**src/rtl/addsub_seq_ctrl.sv**
```systemverilog
// addsub_seq_ctrl: sequences one addsub32 operation (drive, settle, capture, hold).
// Optional sticky overflow flag with ovf_clr when ADDSUB_STICKY_OVF_EN is defined.
module addsub_seq_ctrl #(
    parameter int unsigned SETTLE_CYCLES = 4
) (
    input  logic        clk,
    input  logic        rst_n,
`ifdef ADDSUB_STICKY_OVF_EN
    input  logic        ovf_clr,
    output logic        sticky_ovf,
`endif
    input  logic        in_valid,
    output logic        in_ready,
    input  logic [31:0] in_a,
    input  logic [31:0] in_b,
    input  logic        in_sub,
    output logic [31:0] adder_a,
    output logic [31:0] adder_b,
    output logic        adder_sub,
    input  logic [31:0] adder_ans,
    input  logic        adder_cout,
    input  logic        adder_v,
    output logic        out_valid,
    input  logic        out_ready,
    output logic [31:0] out_result,
    output logic        out_cout,
    output logic        out_v,
    output logic        out_z,
    output logic        out_n,
    output logic        busy
);
    typedef enum logic [1:0] {IDLE, SETTLE, HOLD} state_t;

    state_t      state_q, state_d;
    logic [7:0]  cnt_q, cnt_d;
    logic [31:0] a_q, a_d, b_q, b_d, res_q, res_d;
    logic        sub_q, sub_d, cout_q, cout_d, v_q, v_d, z_q, z_d, n_q, n_d;
    logic        capture;

    assign capture = (state_q == SETTLE) && (cnt_q == 8'd0);

    always_comb begin
        state_d = state_q;
        cnt_d   = cnt_q;
        a_d     = a_q;
        b_d     = b_q;
        sub_d   = sub_q;
        res_d   = res_q;
        cout_d  = cout_q;
        v_d     = v_q;
        z_d     = z_q;
        n_d     = n_q;
        case (state_q)
            IDLE: if (in_valid) begin
                a_d     = in_a;
                b_d     = in_b;
                sub_d   = in_sub;
                cnt_d   = 8'(SETTLE_CYCLES - 1);
                state_d = SETTLE;
            end
            SETTLE: if (capture) begin
                res_d   = adder_ans;
                cout_d  = adder_cout;
                v_d     = adder_v;
                z_d     = (adder_ans == 32'd0);
                n_d     = adder_ans[31];
                state_d = HOLD;
            end else begin
                cnt_d = cnt_q - 8'd1;
            end
            HOLD: if (out_ready) state_d = IDLE;
            default: state_d = IDLE;
        endcase
    end

    always_ff @(posedge clk or negedge rst_n) begin
        if (!rst_n) begin
            state_q <= IDLE;
            cnt_q   <= '0;
            a_q     <= '0;
            b_q     <= '0;
            sub_q   <= 1'b0;
            res_q   <= '0;
            cout_q  <= 1'b0;
            v_q     <= 1'b0;
            z_q     <= 1'b0;
            n_q     <= 1'b0;
        end else begin
            state_q <= state_d;
            cnt_q   <= cnt_d;
            a_q     <= a_d;
            b_q     <= b_d;
            sub_q   <= sub_d;
            res_q   <= res_d;
            cout_q  <= cout_d;
            v_q     <= v_d;
            z_q     <= z_d;
            n_q     <= n_d;
        end
    end

`ifdef ADDSUB_STICKY_OVF_EN
    logic sticky_q, sticky_d;

    // a capture with overflow beats a clear on the same edge
    always_comb sticky_d = (capture && adder_v) || (sticky_q && !ovf_clr);

    always_ff @(posedge clk or negedge rst_n) begin
        if (!rst_n) sticky_q <= 1'b0;
        else        sticky_q <= sticky_d;
    end

    assign sticky_ovf = sticky_q;
`endif

    assign in_ready   = (state_q == IDLE);
    assign out_valid  = (state_q == HOLD);
    assign busy       = (state_q != IDLE);
    assign adder_a    = a_q;
    assign adder_b    = b_q;
    assign adder_sub  = sub_q;
    assign out_result = res_q;
    assign out_cout   = cout_q;
    assign out_v      = v_q;
    assign out_z      = z_q;
    assign out_n      = n_q;
endmodule

```
**config.mk**
```make
export PLATFORM = ihp-sg13g2
export DESIGN_NAME = addsub_seq_ctrl
export DESIGN_NICKNAME = d
export VERILOG_FILES = /design/src/rtl/addsub_seq_ctrl.sv
export SDC_FILE = /design/constraint.sdc
export NUM_CORES = 1
export LEC_CHECK = 0
export BUFFER_PORTS_ARGS = -buffer_cell sg13g2_buf_2
export CORE_MARGIN = 25
export CORE_UTILIZATION = 48
export CTS_CLUSTER_DIAMETER = 150
export DETAILED_ROUTE_END_ITERATION = 10
export MAX_ROUTING_LAYER = Metal4
export PLACE_DENSITY = 0.91
export RECOVER_POWER = 50
export SKIP_LAST_GASP = 1
export SLEW_MARGIN = 20
export SYNTH_ARGS = -nofsm -noshare
export SYNTH_HDL_FRONTEND = slang
export SYNTH_SLANG_ARGS = --single-unit
```
**constraint.sdc**
```tcl
create_clock -name clk -period 1.1 [get_ports clk]
set_input_delay 0.22 -clock clk [delete_from_list [all_inputs] [get_ports clk]]
set_output_delay 0.22 -clock clk [all_outputs]
set_load 0.01 [all_outputs]
```
==> results.tsv, run 1 <==
metric	value	unit
main area contributors after synthesis	dfrbpq_1, mux2_1, buf_16	
Worst-Margin Slew	288	ps
I/O pin count	207	
final RePlAce weighted congestion	0.781	
number of synthesized register bits	110	
global-route wire length before repair	28.0	mm
Starting Density	0.500	
status	finished with violations	
Worst Setup SP	cnt_q[0]	
critical path type	reg2reg	
antenna violations before repair	0	
fin crit share	0.950	
row count	33	
drt wl/cell	36.4	µm
Hold Startpoint	out_ready	
area leader, netlist	dfrbpq_1	
Max clock buf depth	2	
post-synth top area share	0.674	
nets	644	
Via Count	3163	
post-synthesis cell count	283	
final setup margin	55.0	ps
CTS tree	built	
Synth Cell Area	7990	µm²
synth warn	1	
pre-CTS WS	9.56	ps
Max Freq	0.957	GHz
total negative setup slack	0	ps
Crit Reg-Reg Startpoint	cnt_q[0]	
register area share after synthesis	0.674	
clk_skew	2.51	ps
DRC Markers	0	
1st-pass router iterations	4	
DP Wirelength	16.7	mm
overall die width	179	µm
final WL	19.7	mm
max-fanout violation count	1	
ANT nets after route	0	
synthesized area per cell	28.2	µm²
overall power	15.5	mW
P&R area growth vs syn	30.8	%
Final Max Tran Viols	0	
fin crit period	1050	ps
worst-path maximum fanout	7	
CTS H-tree lvls	4	
Final Setup Violations	0	
slew margin rel.	0.885	
Hold WC Path Type	in2reg	
PortBufs	206	
share of cells above drive strength 1	0.368	
Num CTS Buffers	17	
Peak supply drop	15.5	mV
n_taps	0	
Fin. Hold Viols	0	
die footprint	32100	µm²
max-cap violation count	0	
filler instances	728	
height of the chip	179	µm
grt total ovfl	0	
largest net degree at the start of global routing	17	
Worst setup SP type	flip-flop	
CTS Sinks	110	
ANT cells	0	
Clk pin slew, worst setup/hold paths	40	ps
clock latency on the worst-skew pair	330	ps
Core ar.	16000	µm²
All-Layer GR Usage	0.114	
WP data arrival	1240	ps
Power per Cell Area	1490	nW/µm²
Synthesized Nets	386	
P_leak	431	nW
via density per instance	5.85	
CTS root buf	buf_4	
unrepaired setup endpoints after global routing	yes	
failing checks	fanout limit	
vias in the first global route	3459	
Critical Path Sink Type	flip-flop	
initial drt markers	243	
Yosys cell types	26	
critical path required time	1290	ps
## power breakdown
group / internal, mW / switching [mW] / total, mW
Sequential: 8.08 / 0.679 / 8.76
Combinational: 2.63 / 2.16 / 4.79
Clock: 1.10 / 0.879 / 1.98
Total: 11.8 / 3.72 / 15.5
## registers in the layout, summed over array words and instances, names as in the netlist
register	flops
adder_b	32
out_cout	1
cnt_q	8
state_q	2
out_z	1
adder_sub	1
out_result	32
adder_a	32
out_v	1
## synth_stat cells (all sizes together)
master and number:
a21o 1, a21oi 4, a22oi 1, and2 1, and3 1, buf 12
dfrbpq 110, inv 2, mux2 99, nand2 6, nand2b 5, nand3 3
nand3b 2, nand4 3, nor2 8, nor2b 2, nor3 3, nor4 10
o21ai 9, or4 1
## cells by family (layout without fill, tap and decap cells)
| group | after synthesis | in the layout | synth area share |
|---|---|---|---|
| buffers and inverters | 14 | 272 | 0.0288 |
| AND/OR/NAND/NOR | 45 | 45 | 0.0543 |
| flip-flops | 110 | 110 | 0.674 |
| multiplexers | 99 | 99 | 0.225 |
| AO/OA/AOI/OAI | 15 | 15 | 0.0177 |
## worst paths after layout
| path | slack (ps) | cells after the start | end |
|---|---|---|---|
| worst min register to register | 300 | 1 | cnt_q[7] |
| worst max register to register | 50 | 5 | cnt_q[5] |
| min in group asynchronous | 240 | 1 | adder_a[16] |
| worst max-delay path | 50 | 5 | cnt_q[5] |
| worst min-delay path | 70 | 3 | state_q[1] |
| max in group asynchronous | 330 | 3 | cnt_q[1] |
## layout by cell type (no fill, tap or decap), types with 2 or more instances in the layout
| master | synthesis | layout |
|---|---|---|
| dfrbpq_1 | 110 | 109 |
| nand2_1 | 5 | 5 |
| buf_1 | 5 | 76 |
| nand3b_1 | 2 | 2 |
| a21oi_1 | 4 | 4 |
| o21ai_1 | 9 | 9 |
| nor4_2 | 0 | 2 |
| inv_1 | 2 | 4 |
| buf_2 | 2 | 164 |
| nand2b_1 | 5 | 5 |
| nor4_1 | 10 | 8 |
| buf_4 | 2 | 7 |
| buf_8 | 0 | 21 |
| nand4_1 | 3 | 3 |
| mux2_1 | 99 | 99 |
| nand3_1 | 3 | 3 |
| nor3_1 | 3 | 2 |
| nor2_1 | 7 | 7 |
## stage by stage
step / util / cell area [µm²] / hold WS [ps] / cells
detailed placement: 0.633 / 10100 / 295 / 519
finish: 0.654 / 10400 / 73.6 / 541
global route: 0.654 / 10400 / 41.3 / 541
CTS: 0.659 / 10500 / 57.4 / 538
floorplan: - / 7990 / 270 / 283
global placement: 0.633 / 10100 / 280 / 519
## timing repair
item | CTS | global route
gates resized for setup | 0 | 9
setup buffers | 0 | 3
endpoints found under the setup margin | 0 | 59
hold buffers | 0 | 0
## per-layer routing
metal	track usage	routed length, µm
Metal4	0	227
Metal5	-	0
Metal2	0.200	10200
Metal3	0.135	9310
## cell type report
class | count | area, µm² | share of cell area
sequential | 110 | 5390 | 0.516
multi-input combinational | 159 | 2400 | 0.230
timing repair buffer | 251 | 2240 | 0.215
clock buffer | 17 | 392 | 0.0375
clock inverter | 2 | 10.9 | 0.00104
inverter | 2 | 10.9 | 0.00104
## critical path, stage by stage (launching register included)
cell and delay (ps):
dfrbpq_1 180, buf_2 110, or4_1 260, nor3_1 130, o21ai_1 90, o21ai_1 130
Note: power is estimated with default switching activity, not from simulation.
==> run 2: changes to the inputs <==
--- a/config.mk
+++ b/config.mk
@@ -7,11 +7,11 @@
 export LEC_CHECK = 0
 export BUFFER_PORTS_ARGS = -buffer_cell sg13g2_buf_2
 export CORE_MARGIN = 25
-export CORE_UTILIZATION = 48
+export CORE_UTILIZATION = 44
 export CTS_CLUSTER_DIAMETER = 150
 export DETAILED_ROUTE_END_ITERATION = 10
 export MAX_ROUTING_LAYER = Metal4
-export PLACE_DENSITY = 0.91
+export PLACE_DENSITY = 0.88
 export RECOVER_POWER = 50
 export SKIP_LAST_GASP = 1
 export SLEW_MARGIN = 20
==> constraint.sdc (replaced) <==
create_clock -name clk -period 0.91 [get_ports clk]
set_input_delay 0.1365 -clock clk [delete_from_list [all_inputs] [get_ports clk]]
set_output_delay 0.1365 -clock clk [all_outputs]
set_load 0.01 [all_outputs]
==> results.tsv, run 2 (synthesized netlist as in run 1, its figures left out) <==
metric	value	unit	change
dpl cell area	10200	µm²	was 10100 µm²
Final Max Tran Viols	0		unchanged
slowest CP cell	dfrbpq_2		was or4_1
reg2reg setup slack	-140	ps	was 50 ps
failing checks	fanout limit, setup timing		was fanout limit
worst reg2reg endpoint	cnt_q[5]		unchanged
CP delay by family, top	compound AO/OA/AOI/OAI gates		was simple AND/OR/NAND/NOR gates
ANT cells	0		unchanged
Worst-Margin Slew	281	ps	was 288 ps
Metal3 WL	8.38	mm	was 9.31 mm
CTS root buf	buf_4		unchanged
CTS H-tree lvls	4		unchanged
hold depth	3		unchanged
All-Layer GR Usage	0.127		was 0.114
total negative setup slack	-6190	ps	was 0 ps
die footprint	34100	µm²	was 32100 µm²
CP bufs+invs	3		was 1
Max clock buf depth	2		unchanged
vias in the first global route	3998		was 3459
global-route wire length before repair	33.7	mm	was 28.0 mm
Crit Reg-Reg Startpoint	cnt_q[0]		unchanged
PortBufs	206		unchanged
I/O pin count	207		unchanged
CP Cell Sequence	buf_2 > buf_8 > nor3_2 > buf_2 > a21oi_1 > o21ai_1 > o21ai_1		was buf_2 > or4_1 > nor3_1 > o21ai_1 > o21ai_1
Power per Cell Area	1620	nW/µm²	was 1490 nW/µm²
share of cells above drive strength 1	0.406		was 0.368
fin crit share	1.16		was 0.950
final setup margin	-142	ps	was 55.0 ps
CP max stage delay	200	ps	was 260 ps
fin crit period	1050	ps	about the same
drt wl/cell	36.1	µm	was 36.4 µm
n_taps	0		unchanged
Max Freq	0.951	GHz	was 0.957 GHz
antenna violations before repair	0		unchanged
DP Wirelength	16.4	mm	was 16.7 mm
critical path required time	1120	ps	was 1290 ps
Metal4 WL	1.11	mm	was 227 µm
Via Count	3888		was 3163
clock latency on the worst-skew pair	340	ps	was 330 ps
max-cap violation count	0		unchanged
max-fanout violation count	1		unchanged
Num CTS Buffers	17		unchanged
row count	35		was 33
initial drt markers	300		was 243
Worst Setup SP	cnt_q[0]		unchanged
Fin. Hold Viols	0		unchanged
Final Cell Area	13000	µm²	was 10400 µm²
clk_skew	5.47	ps	was 2.51 ps
most frequent cells in the layout	buf_2, dfrbpq_1, mux2_1		unchanged
R2R cell count	7		was 5
nets	773		was 644
critical path type	reg2reg		unchanged
final RePlAce weighted congestion	0.757		was 0.781
Worst setup SP type	flip-flop		unchanged
overall die width	185	µm	was 179 µm
worst-path maximum fanout	4		was 7
Critical Path Sink Type	flip-flop		unchanged
CTS tree	built		unchanged
Final Setup Violations	112		was 0
Clk pin slew, worst setup/hold paths	40	ps	about the same
height of the chip	185	µm	was 179 µm
unrepaired setup endpoints after global routing	yes		unchanged
Core ar.	17700	µm²	was 16000 µm²
1st-pass router iterations	4		unchanged
Peak supply drop	19.5	mV	was 15.5 mV
grt total ovfl	0		unchanged
final WL	24.6	mm	was 19.7 mm
CTS Sinks	110		unchanged
most common cell after layout, fill and taps aside	buf_2		unchanged
WP depth	7		was 5
status	finished with violations		unchanged
P&R area growth vs syn	62.1	%	was 30.8%
largest net degree at the start of global routing	17		unchanged
ANT nets after route	0		unchanged
Starting Density	0.451		was 0.500
Hold Startpoint	adder_ans[28]		was out_ready
Top Layer Used	Metal4		unchanged
worst hold endpoint	out_result[28]		was state_q[1]
wire length on Metal2	15.2	mm	was 10.2 mm
via density per instance	5.69		was 5.85
slew margin rel.	0.888		was 0.885
P_leak	453	nW	was 431 nW
DRC Markers	0		unchanged
WP data arrival	1260	ps	was 1240 ps
Hold WC Path Type	in2reg		unchanged
-- run 2: cell count changes in the layout (fill, tap and decap cells not counted), sizes merged --
cell and delta:
dlygate4sd3 +94, buf +48
-- run 2: timing repair --
| item | 4_1_cts | 5_1_grt |
|---|---|---|
| pin swaps | 5 | 16 |
| gates cloned | 0 | 0 |
| resized for setup | 30 | 36 |
| endpoints found under the setup margin | 63 | 110 |
| setup buffers | 8 | 14 |
| hold buffers | 88 | 6 |
| endpoints found under the hold margin | 88 | 6 |
-- run 2: worst max path at each step --
stage / end / slack (ps)
3_5_place_dp: out_result[17] / -60
6_report: cnt_q[5] / -140
5_1_grt: cnt_q[5] / -200
4_1_cts: out_result[17] / -80
2_1_floorplan: out_result[10] / -50
3_3_place_gp: out_result[10] / -20
-- run 2: layout make-up --
cell class	count	area (µm²)
Clock buffer	30	486
Clock inverter	2	10.9
Fill cell	628	4760
Inverter	2	16.3
Multi-Input combinational cell	159	2440
Sequential cell	110	5400
Timing Repair Buffer	380	4600
-- run 2: worst reg2reg max path, stage delays in order (launching register included) --
cell and delay (ps):
dfrbpq_2 200, buf_2 90, buf_8 80, nor3_2 120
buf_2 120, a21oi_1 90, o21ai_1 150, o21ai_1 80
-- run 2: through the flow --
step	hold WS (ps)	util	power [mW]	std cells	setup WS, ps
after global routing	33.7	0.731	21.8	683	-202
after detailed placement	309	0.578	16.7	535	-59.8
after floorplan	234	-	13.7	283	-53.4
after CTS	0.525	0.706	20.2	663	-78.2
final	62.1	0.731	20.9	683	-142
after global placement	308	0.578	16.4	535	-19.8
-- run 2: per-layer routing --
layer   GRT usage  vias up
Metal5          -        -
Metal1          -     1903
Metal4    0.00318        0
Metal3      0.115      121
Metal2      0.268     1864
-- run 2: where the power goes --
group | switching [mW] | internal (mW) | total (mW)
Clock | 1.20 | 1.49 | 2.70
Combinational | 3.04 | 4.51 | 7.55
Sequential | 0.914 | 9.78 | 10.7
==> run 3: changes to the inputs <==
--- a/config.mk
+++ b/config.mk
@@ -7,11 +7,11 @@
 export LEC_CHECK = 0
 export BUFFER_PORTS_ARGS = -buffer_cell sg13g2_buf_2
 export CORE_MARGIN = 25
-export CORE_UTILIZATION = 44
+export CORE_UTILIZATION = 48
 export CTS_CLUSTER_DIAMETER = 150
 export DETAILED_ROUTE_END_ITERATION = 10
 export MAX_ROUTING_LAYER = Metal4
-export PLACE_DENSITY = 0.88
+export PLACE_DENSITY = 0.91
 export RECOVER_POWER = 50
 export SKIP_LAST_GASP = 1
 export SLEW_MARGIN = 20
==> constraint.sdc (replaced) <==
create_clock -name clk -period 1.2 [get_ports clk]
set_input_delay 0.18 -clock clk [delete_from_list [all_inputs] [get_ports clk]]
set_output_delay 0.18 -clock clk [all_outputs]
set_load 0.01 [all_outputs]
==> results.tsv, run 3 (synthesized netlist as in run 1, its figures left out) <==
metric	value	unit	change
status	finished with violations		unchanged
failing checks	fanout limit		was fanout limit, setup timing
clock latency on the worst-skew pair	340	ps	about the same
PortBufs	206		unchanged
CTS H-tree lvls	4		unchanged
CTS Sinks	110		unchanged
unrepaired setup endpoints after global routing	no		was yes
global-route wire length before repair	27.1	mm	was 33.7 mm
most frequent cells in the layout	buf_2, dfrbpq_1, mux2_1		unchanged
DP Wirelength	16.5	mm	was 16.4 mm
total negative setup slack	0	ps	was -6190 ps
Core ar.	16000	µm²	was 17700 µm²
WP data arrival	1310	ps	was 1260 ps
Via Count	3255		was 3888
max-fanout violation count	1		unchanged
ANT nets after route	0		unchanged
Clk pin slew, worst setup/hold paths	40	ps	about the same
Starting Density	0.500		was 0.451
via density per instance	5.73		was 5.69
critical path type	reg2reg		unchanged
largest net degree at the start of global routing	17		unchanged
Critical Path Sink Type	flip-flop		unchanged
clk_skew	7.81	ps	was 5.47 ps
Final Max Tran Viols	0		unchanged
Final Cell Area	10800	µm²	was 13000 µm²
nets	671		was 773
Fin. Hold Viols	0		unchanged
antenna violations before repair	0		unchanged
worst-path maximum fanout	8		was 4
Num CTS Buffers	17		unchanged
fin crit period	1090	ps	was 1050 ps
n_taps	0		unchanged
Peak supply drop	10.6	mV	was 19.5 mV
P&R area growth vs syn	34.9	%	was 62.1%
vias in the first global route	3428		was 3998
Worst setup SP type	flip-flop		unchanged
drt wl/cell	35.4	µm	was 36.1 µm
grt total ovfl	0		unchanged
Final Setup Violations	0		was 112
overall die width	179	µm	was 185 µm
Hold WC Path Type	in2reg		unchanged
critical path required time	1410	ps	was 1120 ps
P_leak	417	nW	was 453 nW
Max Freq	0.913	GHz	was 0.951 GHz
Power per Cell Area	1310	nW/µm²	was 1620 nW/µm²
final WL	20.1	mm	was 24.6 mm
final RePlAce weighted congestion	0.771		was 0.757
DRC Markers	0		unchanged
reg2reg setup slack	110	ps	was -140 ps
share of cells above drive strength 1	0.324		was 0.406
CTS root buf	buf_4		unchanged
dpl cell area	9980	µm²	was 10200 µm²
Metal4 WL	330	µm	was 1.11 mm
fin crit share	0.912		was 1.16
number of setup buffers added after CTS	0		was 8
Max clock buf depth	2		unchanged
slew margin rel.	0.893		was 0.888
height of the chip	179	µm	was 185 µm
wire length on Metal2	10.4	mm	was 15.2 mm
max-cap violation count	0		unchanged
ANT cells	0		unchanged
most common cell after layout, fill and taps aside	buf_2		unchanged
initial drt markers	141		was 300
hold slack	30.2	ps	was 62.1 ps
die footprint	32100	µm²	was 34100 µm²
All-Layer GR Usage	0.110		was 0.127
Metal3 WL	9.38	mm	was 8.38 mm
row count	33		was 35
1st-pass router iterations	4		unchanged
Worst-Margin Slew	267	ps	was 281 ps
CTS tree	built		unchanged
I/O pin count	207		unchanged
-- run 3: worst max-delay path, cell delays in order, from the launching register on --
cell and delay, ps:
dfrbpq_1 240, nor4_2 150, nand4_1 140, buf_4 130, buf_2 140, mux2_1 160
-- run 3: power by group --
| group | internal [mW] | switching (mW) | total (mW) |
|---|---|---|---|
| registers | 7.40 | 0.677 | 8.08 |
| logic | 2.30 | 1.93 | 4.23 |
| clock network | 1.01 | 0.808 | 1.82 |
-- run 3: path summary, 6_finish.rpt --
kind,endpoint,cells after the start,start
hold / removal,state_q[1],3,out_ready
max in group asynchronous,adder_a[10],3,rst_n
min in group asynchronous,adder_a[16],2,rst_n
setup / recovery,out_result[26],5,cnt_q[0]
setup reg to reg,out_result[26],5,cnt_q[0]
hold reg to reg,cnt_q[7],1,cnt_q[7]
-- run 3: stage by stage --
step / instances / util / setup slack, ps / power [mW]
4_1_cts: 539 / 0.650 / 50.3 / 14.3
2_1_floorplan: 283 / - / 214 / 10.4
3_5_place_dp: 520 / 0.624 / 62.7 / 12.5
5_1_grt: 568 / 0.674 / 4.60 / 14.8
3_3_place_gp: 520 / 0.624 / 95.3 / 12.2
6_report: 568 / 0.674 / 105 / 14.1
-- run 3: layer usage --
| metal | share of wire | GRT usage |
|---|---|---|
| Metal5 | 0 | - |
| Metal4 | 0.016 | 0 |
| Metal3 | 0.47 | 0.136 |
| Metal2 | 0.52 | 0.187 |
-- run 3: cell type report --
cell class	count	area (µm²)
fill	717	5210
clock inverter	2	10.9
clock buffer	17	392
multi-input combinational	159	2380
timing repair buffer	278	2590
inverter	2	10.9
sequential	110	5390
-- run 3: what timing repair did --
action / CTS / global route
hold buffers: 0 / 29
endpoints found under the hold margin: 0 / 29
setup endpoints to repair: 0 / 34
gates resized for setup: 0 / 2
